### src/rtl/multicycle_control_pkg.sv
// -----------------------------------------------------------------------------
// mc_pkg
// Shared definitions for the multi-cycle MIPS control unit:
//   - state_t      : sequencing states of the control FSM
//   - OP_*         : 6-bit primary opcodes recognised by the decoder
//   - SRCB_*       : alu_src_b mux encodings
//   - PCSRC_*      : pc_source mux encodings
//   - ALUOP_*      : alu_op encodings (zero-extended to ALUOP_W at the top)
//   - LSZ_*        : load_size encodings
//   - ctrl_t       : bundle of per-state datapath controls
// -----------------------------------------------------------------------------
package mc_pkg;

  typedef enum logic [3:0] {
    S_IDLE      = 4'd0,
    S_FETCH     = 4'd1,
    S_DECODE    = 4'd2,
    S_MEM_ADDR  = 4'd3,
    S_MEM_READ  = 4'd4,
    S_MEM_WRITE = 4'd5,
    S_MEM_WB    = 4'd6,
    S_EXEC_R    = 4'd7,
    S_R_WB      = 4'd8,
    S_EXEC_I    = 4'd9,
    S_I_WB      = 4'd10,
    S_BRANCH    = 4'd11,
    S_JUMP      = 4'd12,
    S_ILLEGAL   = 4'd13
  } state_t;

  localparam logic [5:0] OP_RTYPE = 6'h00;
  localparam logic [5:0] OP_ADDI  = 6'h08;
  localparam logic [5:0] OP_LW    = 6'h23;
  localparam logic [5:0] OP_LH    = 6'h21;
  localparam logic [5:0] OP_LHU   = 6'h25;
  localparam logic [5:0] OP_SW    = 6'h2B;
  localparam logic [5:0] OP_BEQ   = 6'h04;
  localparam logic [5:0] OP_J     = 6'h02;

  localparam logic [1:0] SRCB_REG     = 2'b00;
  localparam logic [1:0] SRCB_FOUR    = 2'b01;
  localparam logic [1:0] SRCB_IMM     = 2'b10;
  localparam logic [1:0] SRCB_IMM_SH2 = 2'b11;

  localparam logic [1:0] PCSRC_ALU    = 2'b00;
  localparam logic [1:0] PCSRC_ALUOUT = 2'b01;
  localparam logic [1:0] PCSRC_JUMP   = 2'b10;

  localparam logic [1:0] ALUOP_ADD    = 2'd0;
  localparam logic [1:0] ALUOP_SUB    = 2'd1;
  localparam logic [1:0] ALUOP_FUNCT  = 2'd2;

  localparam logic [1:0] LSZ_WORD     = 2'b00;
  localparam logic [1:0] LSZ_HALF_S   = 2'b01;
  localparam logic [1:0] LSZ_HALF_U   = 2'b10;

  typedef struct packed {
    logic       pc_write;
    logic       pc_write_cond;
    logic       ir_write;
    logic       i_or_d;
    logic       mem_read;
    logic       mem_write;
    logic       mem_to_reg;
    logic       reg_dst;
    logic       reg_write;
    logic       alu_src_a;
    logic [1:0] alu_src_b;
    logic [1:0] pc_source;
    logic [1:0] alu_op;
    logic       illegal_op;
  } ctrl_t;

endpackage

### src/rtl/multicycle_control_if.sv
// -----------------------------------------------------------------------------
// multicycle_control_if
// Bundle between the control unit and the shared datapath.
//   opcode, mem_ready           : datapath -> control
//   pc/ir/mem/reg/alu controls  : control -> datapath
//   load_size, illegal_op       : control -> datapath
//   instr_count                 : retired-instruction counter
// modport master = control unit side, modport slave = datapath side.
// Parameters must match those of the multicycle_control instance.
// -----------------------------------------------------------------------------
interface multicycle_control_if #(
  parameter int OPCODE_W = 6,
  parameter int ALUOP_W  = 2,
  parameter int CNT_W    = 32
);
  logic [OPCODE_W-1:0] opcode;
  logic                mem_ready;
  logic                pc_write;
  logic                pc_write_cond;
  logic                ir_write;
  logic                i_or_d;
  logic                mem_read;
  logic                mem_write;
  logic                mem_to_reg;
  logic                reg_dst;
  logic                reg_write;
  logic                alu_src_a;
  logic [1:0]          alu_src_b;
  logic [1:0]          pc_source;
  logic [ALUOP_W-1:0]  alu_op;
  logic [1:0]          load_size;
  logic                illegal_op;
  logic [CNT_W-1:0]    instr_count;

  modport master (
    input  opcode, mem_ready,
    output pc_write, pc_write_cond, ir_write, i_or_d, mem_read, mem_write,
           mem_to_reg, reg_dst, reg_write, alu_src_a, alu_src_b, pc_source,
           alu_op, load_size, illegal_op, instr_count
  );

  modport slave (
    output opcode, mem_ready,
    input  pc_write, pc_write_cond, ir_write, i_or_d, mem_read, mem_write,
           mem_to_reg, reg_dst, reg_write, alu_src_a, alu_src_b, pc_source,
           alu_op, load_size, illegal_op, instr_count
  );
endinterface

### src/rtl/multicycle_control_output_decode.sv
// -----------------------------------------------------------------------------
// mc_output_decode
// Combinational per-state output table of the multi-cycle control unit.
//   i_state     : current FSM state
//   i_mem_ready : memory handshake (only used for FETCH ir_write/pc_write)
//   o_ctrl      : datapath control bundle
// Everything except the FETCH write enables depends only on the registered
// state, so those outputs are glitch-free relative to the clock edge.
// -----------------------------------------------------------------------------
module mc_output_decode
  import mc_pkg::*;
(
  input  state_t i_state,
  input  logic   i_mem_ready,
  output ctrl_t  o_ctrl
);

  // Default every control to 0 so each state only lists what it asserts.
  always_comb begin
    o_ctrl = '0;
    case (i_state)
      S_FETCH: begin
        o_ctrl.mem_read  = 1'b1;
        o_ctrl.alu_src_b = SRCB_FOUR;
        // IR and PC only update on the cycle the instruction word arrives.
        o_ctrl.ir_write  = i_mem_ready;
        o_ctrl.pc_write  = i_mem_ready;
      end
      S_DECODE: begin
        o_ctrl.alu_src_b = SRCB_IMM_SH2;
      end
      S_MEM_ADDR, S_EXEC_I: begin
        o_ctrl.alu_src_a = 1'b1;
        o_ctrl.alu_src_b = SRCB_IMM;
      end
      S_MEM_READ: begin
        o_ctrl.mem_read = 1'b1;
        o_ctrl.i_or_d   = 1'b1;
      end
      S_MEM_WRITE: begin
        o_ctrl.mem_write = 1'b1;
        o_ctrl.i_or_d    = 1'b1;
      end
      S_MEM_WB: begin
        o_ctrl.mem_to_reg = 1'b1;
        o_ctrl.reg_write  = 1'b1;
      end
      S_EXEC_R: begin
        o_ctrl.alu_src_a = 1'b1;
        o_ctrl.alu_op    = ALUOP_FUNCT;
      end
      S_R_WB: begin
        o_ctrl.reg_dst   = 1'b1;
        o_ctrl.reg_write = 1'b1;
      end
      S_I_WB: begin
        o_ctrl.reg_write = 1'b1;
      end
      S_BRANCH: begin
        o_ctrl.alu_src_a     = 1'b1;
        o_ctrl.alu_op        = ALUOP_SUB;
        o_ctrl.pc_write_cond = 1'b1;
        o_ctrl.pc_source     = PCSRC_ALUOUT;
      end
      S_JUMP: begin
        o_ctrl.pc_write  = 1'b1;
        o_ctrl.pc_source = PCSRC_JUMP;
      end
      S_ILLEGAL: begin
        o_ctrl.illegal_op = 1'b1;
      end
      default: begin
        o_ctrl = '0;
      end
    endcase
  end

endmodule

### src/rtl/multicycle_control.sv
// -----------------------------------------------------------------------------
// multicycle_control
// Multi-cycle MIPS control unit: sequences fetch, decode, execute, memory and
// write-back, stalls on mem_ready, traps unsupported opcodes and counts
// retired instructions.
//   clk    : rising-edge clock
//   rst_n  : asynchronous active-low reset (returns to IDLE, all outputs 0)
//   io_bus : control-unit side of multicycle_control_if (opcode/mem_ready in,
//            datapath controls, load_size, illegal_op, instr_count out)
// -----------------------------------------------------------------------------
module multicycle_control
  import mc_pkg::*;
#(
  parameter int OPCODE_W = 6,
  parameter int ALUOP_W  = 2,
  parameter int CNT_W    = 32
) (
  input  logic                 clk,
  input  logic                 rst_n,
  multicycle_control_if.master io_bus
);

  state_t              r_state;
  state_t              w_next_state;
  logic [1:0]          r_load_size;
  logic [CNT_W-1:0]    r_instr_count;
  logic [OPCODE_W-1:0] w_opcode;
  logic                w_mem_ready;
  logic                w_retire;
  ctrl_t               w_ctrl;

  assign w_opcode    = io_bus.opcode;
  assign w_mem_ready = io_bus.mem_ready;

  // Full-width compare: any set bit above bit 5 prevents a match, which
  // routes the instruction to ILLEGAL.
  function automatic logic op_is(input logic [OPCODE_W-1:0] op,
                                 input logic [5:0]          code);
    return op == OPCODE_W'(code);
  endfunction

  // Next-state logic; memory states wait for the handshake.
  always_comb begin
    w_next_state = r_state;
    case (r_state)
      S_IDLE:   w_next_state = S_FETCH;
      S_FETCH:  if (w_mem_ready) w_next_state = S_DECODE;
      S_DECODE: begin
        if (op_is(w_opcode, OP_RTYPE))
          w_next_state = S_EXEC_R;
        else if (op_is(w_opcode, OP_ADDI))
          w_next_state = S_EXEC_I;
        else if (op_is(w_opcode, OP_LW) || op_is(w_opcode, OP_LH) ||
                 op_is(w_opcode, OP_LHU) || op_is(w_opcode, OP_SW))
          w_next_state = S_MEM_ADDR;
        else if (op_is(w_opcode, OP_BEQ))
          w_next_state = S_BRANCH;
        else if (op_is(w_opcode, OP_J))
          w_next_state = S_JUMP;
        else
          w_next_state = S_ILLEGAL;
      end
      // The IR still holds the opcode here, so it selects load vs store.
      S_MEM_ADDR:  w_next_state = op_is(w_opcode, OP_SW) ? S_MEM_WRITE : S_MEM_READ;
      S_MEM_READ:  if (w_mem_ready) w_next_state = S_MEM_WB;
      S_MEM_WRITE: if (w_mem_ready) w_next_state = S_FETCH;
      S_EXEC_R:    w_next_state = S_R_WB;
      S_EXEC_I:    w_next_state = S_I_WB;
      S_MEM_WB, S_R_WB, S_I_WB, S_BRANCH, S_JUMP, S_ILLEGAL:
                   w_next_state = S_FETCH;
      default:     w_next_state = S_IDLE;
    endcase
  end

  // An instruction retires on the edge leaving its final state; a store's
  // final state can stall, so it only retires on the ready cycle.
  always_comb begin
    w_retire = 1'b0;
    case (r_state)
      S_R_WB, S_I_WB, S_MEM_WB, S_BRANCH, S_JUMP: w_retire = 1'b1;
      S_MEM_WRITE: w_retire = w_mem_ready;
      default:     w_retire = 1'b0;
    endcase
  end

  // State register.
  always_ff @(posedge clk or negedge rst_n) begin
    if (!rst_n) r_state <= S_IDLE;
    else        r_state <= w_next_state;
  end

  // load_size is captured once per instruction in DECODE and held after.
  always_ff @(posedge clk or negedge rst_n) begin
    if (!rst_n) begin
      r_load_size <= LSZ_WORD;
    end else if (r_state == S_DECODE) begin
      if (op_is(w_opcode, OP_LH))       r_load_size <= LSZ_HALF_S;
      else if (op_is(w_opcode, OP_LHU)) r_load_size <= LSZ_HALF_U;
      else                              r_load_size <= LSZ_WORD;
    end
  end

  // Retired-instruction counter; wraps naturally at 2^CNT_W.
  always_ff @(posedge clk or negedge rst_n) begin
    if (!rst_n)        r_instr_count <= '0;
    else if (w_retire) r_instr_count <= r_instr_count + CNT_W'(1);
  end

  mc_output_decode u_output_decode (
    .i_state     (r_state),
    .i_mem_ready (w_mem_ready),
    .o_ctrl      (w_ctrl)
  );

  assign io_bus.pc_write      = w_ctrl.pc_write;
  assign io_bus.pc_write_cond = w_ctrl.pc_write_cond;
  assign io_bus.ir_write      = w_ctrl.ir_write;
  assign io_bus.i_or_d        = w_ctrl.i_or_d;
  assign io_bus.mem_read      = w_ctrl.mem_read;
  assign io_bus.mem_write     = w_ctrl.mem_write;
  assign io_bus.mem_to_reg    = w_ctrl.mem_to_reg;
  assign io_bus.reg_dst       = w_ctrl.reg_dst;
  assign io_bus.reg_write     = w_ctrl.reg_write;
  assign io_bus.alu_src_a     = w_ctrl.alu_src_a;
  assign io_bus.alu_src_b     = w_ctrl.alu_src_b;
  assign io_bus.pc_source     = w_ctrl.pc_source;
  assign io_bus.alu_op        = ALUOP_W'(w_ctrl.alu_op);
  assign io_bus.illegal_op    = w_ctrl.illegal_op;
  assign io_bus.load_size     = r_load_size;
  assign io_bus.instr_count   = r_instr_count;

endmodule

### src/flat_wrapper.sv
// flat-port wrapper written by rule: the top's interface ports become plain ports
module multicycle_control_flat import mc_pkg::*;
#(
  parameter int OPCODE_W = 6,
  parameter int ALUOP_W  = 2,
  parameter int CNT_W    = 32
)
  (clk, rst_n, io_bus_opcode, io_bus_mem_ready, io_bus_pc_write, io_bus_pc_write_cond, io_bus_ir_write, io_bus_i_or_d, io_bus_mem_read, io_bus_mem_write, io_bus_mem_to_reg, io_bus_reg_dst, io_bus_reg_write, io_bus_alu_src_a, io_bus_alu_src_b, io_bus_pc_source, io_bus_alu_op, io_bus_load_size, io_bus_illegal_op, io_bus_instr_count);
  multicycle_control_if #(.OPCODE_W(OPCODE_W), .ALUOP_W(ALUOP_W), .CNT_W(CNT_W)) io_bus_i ();
  input  logic clk;
  input  logic rst_n;
  input wire logic [$bits(io_bus_i.opcode)-1:0] io_bus_opcode;
  input wire logic [$bits(io_bus_i.mem_ready)-1:0] io_bus_mem_ready;
  output wire logic [$bits(io_bus_i.pc_write)-1:0] io_bus_pc_write;
  output wire logic [$bits(io_bus_i.pc_write_cond)-1:0] io_bus_pc_write_cond;
  output wire logic [$bits(io_bus_i.ir_write)-1:0] io_bus_ir_write;
  output wire logic [$bits(io_bus_i.i_or_d)-1:0] io_bus_i_or_d;
  output wire logic [$bits(io_bus_i.mem_read)-1:0] io_bus_mem_read;
  output wire logic [$bits(io_bus_i.mem_write)-1:0] io_bus_mem_write;
  output wire logic [$bits(io_bus_i.mem_to_reg)-1:0] io_bus_mem_to_reg;
  output wire logic [$bits(io_bus_i.reg_dst)-1:0] io_bus_reg_dst;
  output wire logic [$bits(io_bus_i.reg_write)-1:0] io_bus_reg_write;
  output wire logic [$bits(io_bus_i.alu_src_a)-1:0] io_bus_alu_src_a;
  output wire logic [$bits(io_bus_i.alu_src_b)-1:0] io_bus_alu_src_b;
  output wire logic [$bits(io_bus_i.pc_source)-1:0] io_bus_pc_source;
  output wire logic [$bits(io_bus_i.alu_op)-1:0] io_bus_alu_op;
  output wire logic [$bits(io_bus_i.load_size)-1:0] io_bus_load_size;
  output wire logic [$bits(io_bus_i.illegal_op)-1:0] io_bus_illegal_op;
  output wire logic [$bits(io_bus_i.instr_count)-1:0] io_bus_instr_count;
  assign io_bus_i.opcode = io_bus_opcode;
  assign io_bus_i.mem_ready = io_bus_mem_ready;
  assign io_bus_pc_write = io_bus_i.pc_write;
  assign io_bus_pc_write_cond = io_bus_i.pc_write_cond;
  assign io_bus_ir_write = io_bus_i.ir_write;
  assign io_bus_i_or_d = io_bus_i.i_or_d;
  assign io_bus_mem_read = io_bus_i.mem_read;
  assign io_bus_mem_write = io_bus_i.mem_write;
  assign io_bus_mem_to_reg = io_bus_i.mem_to_reg;
  assign io_bus_reg_dst = io_bus_i.reg_dst;
  assign io_bus_reg_write = io_bus_i.reg_write;
  assign io_bus_alu_src_a = io_bus_i.alu_src_a;
  assign io_bus_alu_src_b = io_bus_i.alu_src_b;
  assign io_bus_pc_source = io_bus_i.pc_source;
  assign io_bus_alu_op = io_bus_i.alu_op;
  assign io_bus_load_size = io_bus_i.load_size;
  assign io_bus_illegal_op = io_bus_i.illegal_op;
  assign io_bus_instr_count = io_bus_i.instr_count;
  multicycle_control #(.OPCODE_W(OPCODE_W), .ALUOP_W(ALUOP_W), .CNT_W(CNT_W)) u_core (.clk(clk), .rst_n(rst_n), .io_bus(io_bus_i));
endmodule
### config.mk
export PLATFORM = ihp-sg13g2
export DESIGN_NAME = multicycle_control_flat
export DESIGN_NICKNAME = d
export VERILOG_FILES = /design/src/rtl/multicycle_control_pkg.sv /design/src/rtl/multicycle_control_if.sv /design/src/rtl/multicycle_control_output_decode.sv /design/src/rtl/multicycle_control.sv /design/src/flat_wrapper.sv
export SDC_FILE = /design/constraint.sdc
export NUM_CORES = 1
export LEC_CHECK = 0
export ABC_CLOCK_PERIOD_IN_PS = 2200
export BUFFER_PORTS_ARGS = -buffer_cell sg13g2_buf_4
export CAP_MARGIN = 20
export CORE_MARGIN = 25
export CORE_UTILIZATION = 30
export CTS_CLUSTER_SIZE = 4
export DETAILED_ROUTE_END_ITERATION = 6
export PLACE_DENSITY = 0.62
export SYNTH_ARGS = -nofsm -noshare
export SYNTH_HDL_FRONTEND = slang
export SYNTH_HIERARCHICAL = 1
export SYNTH_SLANG_ARGS = --single-unit
export TNS_END_PERCENT = 30
### constraint.sdc
create_clock -name clk -period 2.2 [get_ports clk]
set_input_delay 0.33 -clock clk [delete_from_list [all_inputs] [get_ports clk]]
set_output_delay 0.33 -clock clk [all_outputs]
set_load 0.005 [all_outputs]
### ihp-sg13g2_excerpts/config.mk
# Some lines of ihp-sg13g2/config.mk
# The design's config.mk overrides what is set with ?=.
export DONT_USE_CELLS += \
sg13g2_lgcp_1 \
sg13g2_sighold \
sg13g2_slgcp_1 \
sg13g2_dfrbp_2
export CORE_MARGIN ?= 17.5
export PLACE_DENSITY ?= 0.65
export MIN_ROUTING_LAYER    ?= Metal2
export MAX_ROUTING_LAYER    ?= Metal5
### ihp-sg13g2_excerpts/tech.lef
# Some lines of ihp-sg13g2/lef/sg13g2_tech.lef
LAYER Metal1
  TYPE ROUTING ;
  DIRECTION HORIZONTAL ;
  PITCH 0.42 ;
  WIDTH 0.16 ;
END Metal1
LAYER Metal2
  TYPE ROUTING ;
  DIRECTION VERTICAL ;
  PITCH 0.48 ;
  WIDTH 0.20 ;
END Metal2
LAYER Metal3
  TYPE ROUTING ;
  DIRECTION HORIZONTAL ;
  PITCH 0.42 ;
  WIDTH 0.20 ;
END Metal3
LAYER Metal4
  TYPE ROUTING ;
  DIRECTION VERTICAL ;
  PITCH 0.48 ;
  WIDTH 0.20 ;
END Metal4
LAYER Metal5
  TYPE ROUTING ;
  DIRECTION HORIZONTAL ;
  PITCH 0.42 ;
  WIDTH 0.20 ;
END Metal5
# Some lines of ihp-sg13g2/lef/sg13g2_stdcell.lef
SITE CoreSite
  CLASS CORE ;
  SIZE 0.48 BY 3.78 ;
END CoreSite
### ihp-sg13g2_excerpts/setRC.tcl
# Some lines of ihp-sg13g2/setRC.tcl
# kohm/um and pF/um, for estimates until the routed wires are extracted.
set_layer_rc -layer Metal2 -resistance 2.53519E-03 -capacitance 1.69121E-04
set_layer_rc -layer Metal3 -resistance 1.54329E-03 -capacitance 1.82832E-04
set_layer_rc -layer Metal4 -resistance 6.31424E-04 -capacitance 1.66454E-04
set_layer_rc -layer Metal5 -resistance 6.84051E-04 -capacitance 8.57431E-05
set_wire_rc -signal -resistance 2.07259E-03 -capacitance 1.73072E-04
set_wire_rc -clock -resistance 2.48603E-03 -capacitance 1.44812E-04
### ihp-sg13g2_excerpts/cells.lib
/* Excerpt of the cell library that the flow read, with its values unchanged. Cells: for some kinds
   of gate, the type with the most total area after synthesis of run 1. It also covers part of the
   worst setup path after layout of run 1. Delay tables are given for some arcs of that path, cut to
   the rows and columns near its slews and loads. Where several tables fit an arc's edges, the
   slowest sets its delay; tables that set no delay on this path are left out. Everything else is
   left out. */
/* ihp-sg13g2/lib/sg13g2_stdcell_typ_1p20V_25C.lib */
library (sg13g2_stdcell_typ_1p20V_25C) {
  delay_model : table_lookup;
  capacitive_load_unit (1,pf);
  leakage_power_unit : "1pW";
  time_unit : "1ns";
  voltage_unit : "1V";
  nom_temperature : 25;
  nom_voltage : 1.2;
  operating_conditions (sg13g2_stdcell_typ_1p20V_25C) {
    process : 1;
    temperature : 25;
    voltage : 1.2;
  }
  lu_table_template (TIMING_DELAY_7x7ds1) {
    variable_1 : input_net_transition;
    variable_2 : total_output_net_capacitance;
  }
  cell (sg13g2_and2_1) {
    area : 9.072;
    pin (X) {
      direction : "output";
      function : "(A*B)";
      timing () {
        related_pin : "B";
        timing_sense : positive_unate;
        timing_type : combinational;
        cell_rise (TIMING_DELAY_7x7ds1) {
          index_1 ("0.0186, 0.0966, 0.174");
          index_2 ("0.001, 0.0234");
          values ( \
            "0.0708644, 0.139707", \
            "0.101782, 0.171414", \
            "0.12286, 0.19369" \
          );
        }
      }
    }
    pin (A) {
      direction : "input";
      capacitance : 0.00254256;
    }
    pin (B) {
      direction : "input";
      capacitance : 0.00253612;
    }
  }
  cell (sg13g2_buf_1) {
    area : 7.2576;
    pin (X) {
      direction : "output";
      function : "A";
      timing () {
        related_pin : "A";
        timing_sense : positive_unate;
        timing_type : combinational;
        cell_rise (TIMING_DELAY_7x7ds1) {
          index_1 ("0.0186, 0.0966, 0.174");
          index_2 ("0.0234, 0.039");
          values ( \
            "0.115315, 0.158891", \
            "0.149228, 0.192875", \
            "0.170779, 0.214343" \
          );
        }
      }
    }
    pin (A) {
      direction : "input";
      capacitance : 0.00226339;
    }
  }
  cell (sg13g2_buf_4) {
    area : 14.5152;
    pin (X) {
      direction : "output";
      function : "A";
      timing () {
        related_pin : "A";
        timing_sense : positive_unate;
        timing_type : combinational;
        cell_rise (TIMING_DELAY_7x7ds1) {
          index_1 ("0.0186, 0.0966");
          index_2 ("0.001, 0.0936");
          values ( \
            "0.0708627, 0.146472", \
            "0.112562, 0.189354" \
          );
        }
      }
    }
    pin (A) {
      direction : "input";
      capacitance : 0.00370215;
    }
  }
  cell (sg13g2_buf_8) {
    area : 23.5872;
    cell_leakage_power : 692.69;
    pin (X) {
      direction : "output";
      function : "A";
    }
    pin (A) {
      direction : "input";
      capacitance : 0.00856578;
    }
  }
  cell (sg13g2_dfrbpq_1) {
    area : 48.9888;
    cell_leakage_power : 510.516;
    pin (Q) {
      direction : "output";
      function : "IQ";
      timing () {
        related_pin : "CLK";
        timing_sense : non_unate;
        timing_type : rising_edge;
        cell_rise (TIMING_DELAY_7x7ds1) {
          index_1 ("0.0186, 0.0966");
          index_2 ("0.001, 0.0234");
          values ( \
            "0.156312, 0.221556", \
            "0.193883, 0.259702" \
          );
        }
      }
    }
    pin (CLK) {
      direction : "input";
      capacitance : 0.00276968;
    }
    pin (D) {
      direction : "input";
      capacitance : 0.00141962;
    }
    pin (RESET_B) {
      direction : "input";
      capacitance : 0.00508666;
    }
    ff (IQ,IQN) {
      clear : "RESET_B'";
      clocked_on : "CLK";
      next_state : "D";
    }
  }
  cell (sg13g2_nand4_1) {
    area : 10.8864;
    cell_leakage_power : 91.5718;
    pin (Y) {
      direction : "output";
      function : "!(A*B*C*D)";
    }
    pin (A) {
      direction : "input";
      capacitance : 0.00287103;
    }
    pin (B) {
      direction : "input";
      capacitance : 0.00301034;
    }
    pin (C) {
      direction : "input";
      capacitance : 0.00302907;
    }
    pin (D) {
      direction : "input";
      capacitance : 0.00299934;
    }
  }
  cell (sg13g2_nor3_1) {
    area : 9.072;
    cell_leakage_power : 95.0841;
    pin (Y) {
      direction : "output";
      function : "!(A+B+C)";
    }
    pin (A) {
      direction : "input";
      capacitance : 0.00301098;
    }
    pin (B) {
      direction : "input";
      capacitance : 0.00302226;
    }
    pin (C) {
      direction : "input";
      capacitance : 0.00289876;
    }
  }
  cell (sg13g2_xnor2_1) {
    area : 14.5152;
    cell_leakage_power : 194.767;
    pin (Y) {
      direction : "output";
      function : "!(A^B)";
    }
    pin (A) {
      direction : "input";
      capacitance : 0.00562179;
    }
    pin (B) {
      direction : "input";
      capacitance : 0.00508831;
    }
  }
  cell (sg13g2_xor2_1) {
    area : 14.5152;
    pin (X) {
      direction : "output";
      function : "(A^B)";
      timing () {
        related_pin : "A";
        timing_sense : positive_unate;
        timing_type : combinational;
        when : "!B";
        cell_rise (TIMING_DELAY_7x7ds1) {
          index_1 ("0.0186, 0.0966, 0.174, 0.3294");
          index_2 ("0.001, 0.0234");
          values ( \
            "0.0718354, 0.20564", \
            "0.108702, 0.241829", \
            "0.133612, 0.266107", \
            "0.170334, 0.302101" \
          );
        }
      }
    }
    pin (A) {
      direction : "input";
      capacitance : 0.00574527;
    }
    pin (B) {
      direction : "input";
      capacitance : 0.00513561;
    }
  }
}
# ---- After elaboration in Yosys (flattened, before gate mapping)
# Cells that the tools add are included.
dict set report word_totals {
  regBits 38
  in_bits 9
  out_inout_bits 51
}
dict set report classes {
  n_addsub 1
  n_eq_ne 23
  mux 27
  reduce_logical 13
}
# cell n
set ops {}
lappend ops {{$add A32 B1 Y32 const B} 1}
lappend ops {{$pmux W4 S8} 1}
lappend ops {{$mux W4} 7}
lappend ops {{$eq A4 B4 Y1 const B} 6}
lappend ops {{$eq A6 B6 Y1 const B} 4}
lappend ops {{$eq A4 B3 Y1 const B} 4}
lappend ops {{$mux W1} 12}
lappend ops {{$eq A4 B2 Y1 const B} 2}
lappend ops {{$pmux W2 S2} 2}
lappend ops {{$reduce_or A7 Y1} 1}
lappend ops {{$eq A6 B2 Y1 const B} 1}
lappend ops {{$eq A6 B3 Y1 const B} 1}
lappend ops {{$eq A6 B4 Y1 const B} 1}
lappend ops {{$logic_not A6 Y1} 1}
lappend ops {{$ne A2 B2 Y1 const B} 3}
lappend ops {{$pmux W2 S3} 1}
lappend ops {{$reduce_or A2 Y1} 3}
lappend ops {{$reduce_or A5 Y1} 1}
lappend ops {{$eq A4 B1 Y1 const B} 1}
lappend ops {{$logic_not A4 Y1} 1}
lappend ops {{$mux W2} 2}
lappend ops {{$pmux W1 S2} 2}
lappend ops {{$reduce_or A4 Y1} 1}
lappend ops {{$logic_or A1 B1 Y1} 3}
lappend ops {{other kinds (2)} 2}

# ---- Logic depth before layout (Yosys ltp)
# Gate-level depths: netlist of run 1.
dict set report depth {
  word_depth 8
  ltp_mapped 8
  depth_no_buf 5
}

# ---- Hierarchy
# The synthesis of run 1 kept the hierarchy.
# module instances cells_per_inst area_per_inst_um2
set by_module_without_submodules {}
lappend by_module_without_submodules {multicycle_control 1 187 3567.0}
lappend by_module_without_submodules {mc_output_decode 1 34 359.3}

# ---- Worst setup path before layout of run 1
# No wires, ideal clock.
dict set report synth_timing {
  kind {register -> register}
  startpoint {register u_core.r_state[2]}
  endpoint {register u_core.r_instr_count[24] (netlist: u_core/io_bus.instr_count[24])}
  setup_ns 0.123
  arrival_ns 1.193
  setup_slack_ns 0.884
  path_stages_with_launch 8
  n_path_buf 2
  period_less_slack_ns 1.316
  cell_sequence {dfrbpq_1 -> nor2b_1 -> a22oi_1 -> a221oi_1 -> buf_8 -> buf_8 -> nand4_1 -> xnor2_1}
}
dict set report synth_between {
  elab_chain_len 3
  word_cells_on_any_way 8
  cone_classes {eq/ne: 6; mux: 1; reduce/logical: 1}
}
# element line
set synth_lines {}
lappend synth_lines {{start: declaration} multicycle_control.sv:23} ;# state_t r_state;
lappend synth_lines {{start signal: assignment} multicycle_control.sv:89} ;# else r_state <= w_next_state;
lappend synth_lines {{$eq A4 B3 Y1 / $eq A4 B4 Y1 (equally long branches)} multicycle_control.sv:79} ;# case (r_state)
lappend synth_lines {{$reduce_or A5 Y1} multicycle_control.sv:79}
lappend synth_lines {{$pmux W1 S2 (*)} multicycle_control.sv:79}
lappend synth_lines {{end signal: assignment} multicycle_control.sv:106} ;# else if (w_retire) r_instr_count <= r_instr_count + CNT_W'(1);
lappend synth_lines {{end: declaration} multicycle_control.sv:26} ;# logic [CNT_W-1:0] r_instr_count;
# Mark *: on every way between the ends. The rest lies on a longest branch, timed or not.
# A chain may end at the register's enable or synchronous reset.

# ---- Worst setup path in the final report of run 1
dict set report layout_timing {
  startpoint {register u_core.r_state[1]}
  endpoint {output port io_bus_alu_src_b[0]}
}
dict set report layout_between {
  elab_chain_len 3
  word_cells_on_any_way 6
  cone_classes {eq/ne: 4; mux: 1; reduce/logical: 1}
}
# element line
set layout_lines {}
lappend layout_lines {{$eq A4 B2 Y1 / $eq A4 B4 Y1 (equally long branches)} multicycle_control_output_decode.sv:21} ;# case (i_state)
lappend layout_lines {{$reduce_or A2 Y1} multicycle_control_output_decode.sv:21}
lappend layout_lines {{$pmux W2 S3 (*)} multicycle_control_output_decode.sv:21}
lappend layout_lines {{end: declaration} flat_wrapper.sv:24} ;# output wire logic [$bits(io_bus_i.alu_src_b)-1:0] io_bus_alu_src_b;
# Marked as above.

# ---- Cells and area after synthesis of run 1, for the excerpt's cell types
# cell n total_area_um2
set synth_cells_by_type {}
lappend synth_cells_by_type {dfrbpq_1 38 1861.6}
lappend synth_cells_by_type {xnor2_1 31 450.0}
lappend synth_cells_by_type {buf_8 8 188.7}
lappend synth_cells_by_type {nand4_1 16 174.2}
lappend synth_cells_by_type {nor3_1 9 81.6}
lappend synth_cells_by_type {and2_1 7 63.5}
lappend synth_cells_by_type {xor2_1 3 43.5}
lappend synth_cells_by_type {buf_1 4 29.0}
lappend synth_cells_by_type {{types not in the excerpt (23)} 105 1034.1}
lappend synth_cells_by_type {{all cells} 221 3926.3}

# ---- Worst setup path after layout of run 1, arc by arc
# Extracted parasitics: loads include the wires, and delays are computed at the effective capacitance, not at the whole load.
dict set report layout_launch {
  kind {register -> output}
  launch_clk_at_ns 0.2204
}
# cell pins edge_in_out input_wire_delay_ns input_transition_ns output_load_pF cell_delay_ns
set layout_path_arcs {}
lappend layout_path_arcs {dfrbpq_1 {CLK -> Q} {rise -> rise} 0.0000 0.0431 0.0129 0.2028}
lappend layout_path_arcs {buf_1 {A -> X} {rise -> rise} 0.0001 0.0612 0.0322 0.1582}
lappend layout_path_arcs {buf_1 {A -> X} {rise -> rise} 0.0005 0.1370 0.0330 0.1869}
lappend layout_path_arcs {buf_1 {A -> X} {rise -> rise} 0.0002 0.1404 0.0339 0.1904}
lappend layout_path_arcs {xor2_1 {A -> X} {rise -> rise} 0.0002 0.1440 0.0034 0.1380}
lappend layout_path_arcs {and2_1 {B -> X} {rise -> rise} 0.0000 0.0651 0.0044 0.0996}
lappend layout_path_arcs {buf_4 {A -> X} {rise -> rise} 0.0000 0.0324 0.0086 0.0845}
dict set report layout_capture {
  arrival_ns 1.2820
  required_time_ns 1.8700
  setup_slack_ns 0.5880
}

==> summary.txt, run 1 <==
GRT
  – First-pass GRT wire length: 11900 um
  – Largest net degree at the start of global routing: 9
  – GRT Total Usage: 4.00%
  – Initial antenna violation count: 0
  – Total global routing overflow: 0
  – Number of global-route vias before repair: ~1900

Clock tree
  – Clk Latency, worst-skew pair: 0.22 ns
  – Num CTS Buffers: 9
  – Clock buffer depth: 2
  – Root buf cell: buf_4
  – CTS tree: done
  – H-tree levels: 3
  – Post-CTS Setup Inserts: 0
  – Clk sink count: 38
  – Post-CTS Hold Buffers: 0
  – Post-CTS Resized: 0
  – Clk slew on worst S/H paths: 0.04 ns

Final layout
  – # diodes: 0
  – Core Util, Final: 38.5%
  – Nets@finish: 306
  – Share of post-route cells with drive strength above 1: 24.9%
  – FILL cells: 796
  – Area delta synth->final: 22.2%

Yosys
  – Post-synthesis register bit count: 38
  – Mean post-synth cell area: around 18 um^2
  – Synth Cell Area: 3930 um^2
  – Post-synth top flop: dfrbpq_1
  – Synth unique cells: 31
  – Synth Instances: 221
  – Syn_nets: 230
  – Register area share after synthesis: 47.4%
  – Warnings, synthesis: 5

Hold path
  – WHS Endpoint: u_core/io_bus.instr_count[31]$_DFFE_PN0P_
  – Hold path cells: 1
  – Worst hold start: u_core/io_bus.instr_count[31]$_DFFE_PN0P_
  – Hold Path Class: reg -> reg

Setup path
  – R2r endpoint: u_core/io_bus.instr_count[29]$_DFFE_PN0P_
  – CP max FO: 8
  – CP Cell Sequence: buf_1 -> buf_1 -> buf_1 -> xor2_1 -> and2_1 -> buf_4
  – Worst path most repeated cell: buf_1
  – Crit path capture type: output port
  – Critical path type: reg -> out
  – Crit path DAT: 1.28 ns
  – Slowest-stage cell, CP: dfrbpq_1
  – CP Launch Type: flop
  – CP required: 1.87 ns
  – R2R Setup Slk: 0.66 ns
  – Highest cell delay on the worst timing path: 0.20 ns
  – R2R depth: 6
  – Worst r2r src: u_core/io_bus.instr_count[6]$_DFFE_PN0P_

STA
  – Final worst slack: between 0.5 and 0.6 ns
  – Final setup viols: 0
  – Pins Over Slew Limit: 0
  – Final hold vios: 0
  – Unrepaired setup endpoints after global routing: false
  – Setup_tns: 0 ns
  – Worst Clk Skew: 0.00535 ns
  – Relative slew slack: 86.8%
  – Fin crit period: 1.61 ns
  – Max-fanout violation count: 0
  – Tcrit/Tclk final: 73.3%
  – F_max: a little over 600 MHz
  – Worst-Margin Slew: 0.330 ns
  – Worst-case hold slack: 0.284 ns

Die
  – Initial Utilization: 31.5%
  – # Taps: 0
  – Rows: 29
  – Die width: between 150 and 200 um
  – Die area: 27000 um^2
  – Chip height: approximately 160 um
  – Core area: ~12000 um^2
  – I/O pins: 60

Drt
  – WL per Instance: 25.6 um
  – Metal2 Routed Length: 3830 um
  – Post-Route WL: 7600 um
  – First-pass iteration count of the detailed router: 4
  – DR vias/cell: 5.99
  – DRC: 0
  – Vias: roughly 1800
  – Wire length on Metal3: 3730 um
  – DR iter-0 viols: 128
  – Metal4 wire len: 34 um
  – Routed Antenna Nets: 0

Flow run
  – Max Cap Violations: 0

Pwr
  – Pleak: slightly above 500 nW
  – Max IR drop VDD: 4020 uV
  – Total design power: roughly 2.1 mW
  – Pwr dens: 433 nW/um^2

Run status
  – Status: finished clean

Place
  – Number of port buffers: 59
  – Routability cong.: around 0.56
  – Setup WS pre-CTS: 0.601 ns
  – Hpwl dp: 6120 um
-- layer usage --
| metal | part of all wire (%) | GRT usage, % | vias to the layer above |
|---|---|---|---|
| Metal1 | - | - | 952 |
| Metal2 | 50 | 9.22 | 810 |
| Metal3 | 49 | 6.98 | 16 |
| Metal4 | 0.45 | 0 | 0 |
| Metal5 | 0 | 0 | - |
-- worst max-delay path: cells and delay by family, from the launching register on --
family | cells | cell delay (ns)
and+or+nand+nor | 1 | 0.10
xor gates and xnor gates | 1 | 0.14
DFF | 1 | 0.20
buffers and inverters | 4 | 0.62
-- final cells by class --
type                            count  area (um^2)  share of cell area (%)
Inverter                            8         43.5                   0.907
Clock buffer                        9          131                    2.72
Sequential cell                    38         1860                    38.8
Multi-Input combinational cell    162         1760                    36.6
Timing Repair Buffer               78          994                    20.7
Clock inverter                      2         10.9                   0.227
-- Yosys cell counts (3+ instances only) --
master    instances  share of area (%)
a21o_1            5                1.6
a21oi_1           8                1.8
and2_1            7                1.6
and3_1            6                1.9
and4_1            4                1.5
buf_1             4               0.74
buf_8             8                4.8
dfrbpq_1         38                 47
inv_1             8                1.1
nand2_1          14                2.6
nand2b_1          3               0.69
nand3_1          17                3.9
nand4_1          16                4.4
nor2_1            9                1.7
nor2b_1           4               0.92
nor3_1            9                2.1
o21ai_1           7                1.6
or2_1             3               0.69
xnor2_1          31                 11
xor2_1            3                1.1
-- report_power, final --
group | total (mW) | internal, mW | switching, mW
combinational | 0.644 | 0.335 | 0.309
clock | 0.310 | 0.153 | 0.157
sequential | 1.12 | 1.06 | 0.0670
total | 2.08 | 1.54 | 0.533
-- cells by family (layout without fill, tap and decap cells) --
kind of cell | Yosys count | in the layout | share of synthesized area, %
simple gates | 103 | 103 | 25.5
compound gates | 25 | 25 | 6.74
xor+xnor | 34 | 34 | 12.6
buf+inv | 21 | 97 | 7.81
flops | 38 | 38 | 47.4
-- state kept, by name (all words and copies together), names as in the netlist --
name                       cells
u_core/io_bus.instr_count     32
u_core/r_state                 4
u_core/io_bus.load_size        2
-- cell usage in the layout, fill, tap and decap left out, types with 2 or more instances in the layout --
master / synthesis / layout
and2_1: 7 / 7
buf_4: 0 / 68
nand3b_1: 2 / 2
nand2b_1: 3 / 3
and4_1: 4 / 4
nand2_2: 2 / 2
xor2_1: 3 / 3
and3_1: 6 / 6
buf_1: 4 / 19
a21oi_1: 8 / 8
or3_1: 2 / 2
nor3_1: 9 / 9
or2_1: 3 / 3
nand4_1: 16 / 16
o21ai_1: 7 / 7
a221oi_1: 2 / 2
a22oi_1: 2 / 2
nand2_1: 14 / 14
xnor2_1: 31 / 31
nor2_1: 9 / 9
inv_1: 8 / 10
nand3_1: 17 / 17
dfrbpq_1: 38 / 38
nor2b_1: 4 / 4
nor4_1: 2 / 2
a21o_1: 5 / 5
-- metrics by stage --
stage          area (um^2)  cells
6_report              4800    297
3_3_place_gp          4660    286
5_1_grt               4800    297
4_1_cts               4800    297
2_1_floorplan         3930    221
3_5_place_dp          4660    286
-- worst max-delay path by stage --
stage,startpoint,end,slack [ns],cells past startpoint
after CTS,u_core/r_state[1]$_DFFE_PN0P_,io_bus_alu_src_b[0],0.58,6
final,u_core/r_state[1]$_DFFE_PN0P_,io_bus_alu_src_b[0],0.59,6
after global placement,io_bus_mem_ready,u_core/io_bus.instr_count[29]$_DFFE_PN0P_,0.66,7
after global routing,u_core/r_state[1]$_DFFE_PN0P_,io_bus_alu_src_b[0],0.47,6
after floorplan,u_core/r_state[2]$_DFFE_PN0P_,u_core/io_bus.instr_count[24]$_DFFE_PN0P_,0.88,7
after detailed placement,io_bus_mem_ready,u_core/io_bus.instr_count[29]$_DFFE_PN0P_,0.60,7
Note: power is estimated with default switching activity, not from simulation.
==> run 2: changes to the inputs <==
Settings changed: ABC_CLOCK_PERIOD_IN_PS 2200 to 1400, PLACE_DENSITY 0.62 to 0.64.
Clock period 2.2 ns to 1.4 ns, I/O delays scaled along.
==> summary.txt, run 2 (synthesis results as in run 1) <==
Setup path
  – Crit path capture type: output port
  – CP max FO: 8
  – CP required: between 1 and 1.5 ns
  – Worst Path Buf+Inv: 3
  – CP Cell Sequence: buf_2 -> buf_2 -> nand2_2 -> or2_1 -> a21oi_1 -> buf_4
  – Slowest-stage cell, CP: dfrbpq_1
  – Cell family with most CP delay: buffers and inverters
  – Crit path DAT: 1.10 ns
  – Worst path most repeated cell: buf_2
  – Critical path type: reg -> out
  – Highest cell delay on the worst timing path: 0.22 ns
  – CP Launch Type: flop

Die
  – Core area: 12500 um^2
  – Die width: around 160 um
  – # Taps: 0
  – Initial Utilization: 31.5%
  – Die area: between 20000 and 30000 um^2
  – Rows: 29
  – Chip height: 164 um
  – I/O pins: 60

Pwr
  – Max IR drop VDD: ~7500 uV
  – Pwr dens: 671 nW/um^2
  – Pleak: roughly 500 nW

Final layout
  – FILL cells: about 800
  – # diodes: 0
  – Share of post-route cells with drive strength above 1: 28.5%
  – Area delta synth->final: 25.2%
  – Leading cell type in the layout, fill and taps excluded: buf_4
  – Most frequent cells in the layout: buf_4 (69), dfrbpq_1 (37), xnor2_1 (31)
  – Core Util, Final: 39.4%
  – Nets@finish: 318
  – Max reg flops: 32
  – Finished Layout Cells: 309

Drt
  – Metal2 Routed Length: ~4300 um
  – Routed Antenna Nets: 0
  – Vias: 1768
  – WL per Instance: 24.5 um
  – Wire length on Metal3: 3270 um
  – First-pass iteration count of the detailed router: 4
  – Metal4 wire len: ~18 um
  – DR iter-0 viols: 98
  – DR vias/cell: 5.72
  – DRC: 0
  – Post-Route WL: 7580 um

STA
  – Final worst slack: 0.0889 ns
  – Setup_tns: 0 ns
  – Worst-Margin Slew: 0.281 ns
  – F_max: 763 MHz
  – Final setup viols: 0
  – Final hold vios: 0
  – Worst-case hold slack: 0.198 ns
  – Unrepaired setup endpoints after global routing: false
  – Tcrit/Tclk final: 93.7%
  – Relative slew slack: 88.8%
  – Worst Clk Skew: 0.00307 ns
  – Max-fanout violation count: 0
  – Fin crit period: 1.31 ns
  – Pins Over Slew Limit: 0

Clock tree
  – Post-CTS Hold Buffers: 0
  – Num CTS Buffers: 9
  – Root buf cell: buf_4
  – Clock buffer depth: 2
  – Post-CTS Setup Inserts: 0
  – Clk slew on worst S/H paths: 0.04 ns
  – Clk Latency, worst-skew pair: 0.22 ns
  – Clk sink count: 38
  – CTS tree: done
  – H-tree levels: 3

Place
  – Routability cong.: 0.502
  – Cell Count Post-Placement: 298
  – Setup WS pre-CTS: 0.0624 ns
  – Number of port buffers: between 50 and 60
  – Hpwl dp: 6170 um

Flow run
  – Max Cap Violations: 0

Run status
  – Status: finished clean

Hold path
  – Hold Path Class: in -> async

GRT
  – GRT Total Usage: 3.99%
  – Total global routing overflow: 0
  – Initial antenna violation count: 0
  – Number of global-route vias before repair: 1873
  – First-pass GRT wire length: 12000 um
  – Largest net degree at the start of global routing: 9
-- run 2: cell count changes in the layout (fill, tap and decap cells not counted), sizes merged --
cell and change:
buf +12
-- run 2: power breakdown --
part | switching [mW] | total, mW | internal, mW
combinational | 0.528 | 1.10 | 0.571
clock | 0.231 | 0.470 | 0.239
sequential | 0.0671 | 1.73 | 1.66
-- run 2: final cells by class --
type / count / area [um^2] / share of cell area [%]
clock buffer: 9 / 131 / 2.66
sequential: 38 / 1860 / 37.9
clock inverter: 2 / 10.9 / 0.221
multi-input combinational: 162 / 1760 / 35.8
inverter: 8 / 45.4 / 0.923
timing repair buffer: 90 / 1110 / 22.5
-- run 2: stage by stage --
step	power [mW]	instance area, um^2
4_1_cts	3.32	4900
2_1_floorplan	2.37	3930
5_1_grt	3.49	4920
3_5_place_dp	2.84	4750
6_report	3.30	4920
3_3_place_gp	2.83	4750
-- run 2: what timing repair did --
item	in CTS	in global routing
endpoints found under the hold margin	0	0
pin swaps	0	1
setup endpoints to repair	3	22
resized for setup	2	10
-- run 2: worst paths after layout --
kind,startpoint,endpoint,slack [ns],cells past startpoint
max in group asynchronous,rst_n,u_core/io_bus.instr_count[13]$_DFFE_PN0P_,0.92,2
worst min register to register,u_core/io_bus.instr_count[31]$_DFFE_PN0P_,u_core/io_bus.instr_count[31]$_DFFE_PN0P_,0.29,1
worst max-delay path,u_core/r_state[3]$_DFFE_PN0P_,io_bus_pc_write,0.09,6
min in group clk,io_bus_opcode[2],u_core/io_bus.load_size[0]$_DFFE_PN0P_,0.21,3
worst min-delay path,rst_n,u_core/io_bus.instr_count[18]$_DFFE_PN0P_,0.20,1
worst max register to register,u_core/io_bus.instr_count[6]$_DFFE_PN0P_,u_core/io_bus.instr_count[21]$_DFFE_PN0P_,0.12,6
-- run 2: per-layer routing --
layer	up-vias	GRT usage, %	share of wire [%]
Metal3	5	6.28	43
Metal2	788	10.1	57
Metal1	975	-	-
Metal4	0	0	0.24
Metal5	-	0	0
==> run 3: changes to the inputs <==
Settings changed: PLACE_DENSITY 0.64 to not set.
==> summary.txt, run 3 (synthesis results as in run 1) <==
Die
  – Rows: 29
  – Initial Utilization: about a third
  – Chip height: 164 um
  – # Taps: 0
  – Die width: 164 um
  – I/O pins: 60
  – Core area: between 10000 and 15000 um^2
  – Die area: 27000 um^2

STA
  – Pins Over Slew Limit: 0
  – Final hold vios: 0
  – Final setup viols: 0
  – Worst-case hold slack: 0.192 ns
  – F_max: just under 800 MHz
  – Worst Clk Skew: 0.00321 ns
  – Worst-Margin Slew: around 0.29 ns
  – Unrepaired setup endpoints after global routing: true
  – Tcrit/Tclk final: 92.1%
  – Fin crit period: 1.29 ns
  – Max-fanout violation count: 0
  – Relative slew slack: about nine tenths

Final layout
  – # diodes: 0
  – Core Util, Final: 39.7%
  – Share of post-route cells with drive strength above 1: between 20% and 30%
  – Most frequent cells in the layout: buf_4 (70), dfrbpq_1 (38), xnor2_1 (31)
  – Max reg flops: 32
  – Nets@finish: roughly 320
  – Area delta synth->final: 26.2%
  – Leading cell type in the layout, fill and taps excluded: buf_4

Setup path
  – Worst Setup SP: u_core/io_bus.instr_count[8]$_DFFE_PN0P_
  – R2R depth: 6
  – Critical path type: reg -> reg
  – CP max FO: 6
  – R2R Setup Slk: about 0.11 ns
  – Crit path DAT: 1.40 ns
  – Crit path capture type: flop
  – Worst r2r src: u_core/io_bus.instr_count[8]$_DFFE_PN0P_
  – CP Launch Type: flop
  – Critical path destination: u_core/io_bus.instr_count[23]$_DFFE_PN0P_
  – CP required: 1.51 ns
  – R2r endpoint: u_core/io_bus.instr_count[23]$_DFFE_PN0P_

Drt
  – First-pass iteration count of the detailed router: 4
  – WL per Instance: 25.1 um
  – DR iter-0 viols: 100
  – Vias: 1828
  – DRC: 0
  – Post-Route WL: 7860 um
  – DR vias/cell: 5.84
  – Routed Antenna Nets: 0

Clock tree
  – H-tree levels: 3
  – Clock buffer depth: 2
  – Clk Latency, worst-skew pair: 0.23 ns
  – Root buf cell: buf_4
  – Post-CTS Hold Buffers: 0
  – Clk slew on worst S/H paths: 0.04 ns
  – Clk sink count: 38
  – CTS tree: done
  – Num CTS Buffers: 9

Flow run
  – Max Cap Violations: 0

GRT
  – First-pass GRT wire length: 12400 um
  – Total global routing overflow: 0
  – Initial antenna violation count: 0
  – GRT Total Usage: 4.17%
  – Largest net degree at the start of global routing: 9
  – Number of global-route vias before repair: 1971

Run status
  – Status: finished clean

Place
  – Routability cong.: 0.518
  – Hpwl dp: a little over 6000 um
  – Number of port buffers: 59

Pwr
  – Max IR drop VDD: ~9000 uV
  – Net Switching: 0.840 mW
  – Clk network pwr share: 14.4%
  – Pleak: 499 nW
  – Int Pwr: approximately 2.5 mW
  – Total design power: about 3.3 mW
  – Switching Fraction: 25.3%
  – Seq pwr share: 51.7%
  – Comb power frac: 33.8%
  – Pwr dens: around 670 nW/um^2

Hold path
  – Hold Path Class: in -> async
## run 3: cell types whose count changed in the layout (fill, tap and decap cells not counted), sizes merged
cell  before  now
buf       99  103
## run 3: repair_timing
action	in CTS	in global routing
gates resized for setup	1	11
pin swaps	0	1
hold endpoints to repair	0	0
endpoints found under the setup margin	2	25
setup buffers	0	3
## run 3: worst min-delay path by stage
| stage | from | end | slack [ns] | depth (start not counted) |
|---|---|---|---|---|
| 2_1_floorplan | u_core/io_bus.instr_count[31]$_DFFE_PN0P_ | u_core/io_bus.instr_count[31]$_DFFE_PN0P_ | 0.27 | 1 |
| 3_3_place_gp | u_core/io_bus.instr_count[31]$_DFFE_PN0P_ | u_core/io_bus.instr_count[31]$_DFFE_PN0P_ | 0.27 | 1 |
| 3_5_place_dp | u_core/io_bus.instr_count[31]$_DFFE_PN0P_ | u_core/io_bus.instr_count[31]$_DFFE_PN0P_ | 0.28 | 1 |
| 4_1_cts | rst_n | u_core/io_bus.instr_count[14]$_DFFE_PN0P_ | 0.19 | 1 |
| 5_1_grt | rst_n | u_core/io_bus.instr_count[14]$_DFFE_PN0P_ | 0.17 | 1 |
| 6_report | rst_n | u_core/io_bus.instr_count[14]$_DFFE_PN0P_ | 0.19 | 1 |
## run 3: critical path, stage by stage, from the launching register on
cell	delay [ns]
dfrbpq_1	0.23
and4_1	0.21
and3_1	0.15
and4_1	0.17
buf_1	0.15
nand4_1	0.16
xnor2_1	0.11
## run 3: power by group through the flow
stage	combinational [mW]	sequential [mW]	clock, mW
2_1_floorplan	0.574	1.80	0
3_5_place_dp	1.11	1.73	0
3_3_place_gp	1.09	1.73	0
4_1_cts	1.11	1.72	0.496
5_1_grt	1.27	1.73	0.543
6_report	1.12	1.72	0.479
## run 3: area by class of cell
type	instances	area, um^2
Clock buffer	9	131
Clock inverter	2	10.9
Fill cell	790	7520
Inverter	8	43.5
Multi-Input combinational cell	162	1770
Sequential cell	38	1860
Timing Repair Buffer	94	1140
## run 3: metrics by stage
step                instance area (um^2)  instances  worst slack, ns  TNS [ns]
global route                        4960        313          -0.0158   -0.0216
CTS                                 4900        310           0.0145         0
detailed placement                  4760        299           0.0845         0
global placement                    4760        299           0.0907         0
floorplan                           3930        221           0.0837         0
finish                              4960        313            0.111         0
## run 3: layer usage
layer	part of all wire [%]	vias to the layer above	GRT usage, %	wire, um
Metal5	0	-	0	0
Metal4	1.3	0	0	105
Metal3	44	18	6.64	3460
Metal2	55	829	10.4	4290
Metal1	-	981	-	-
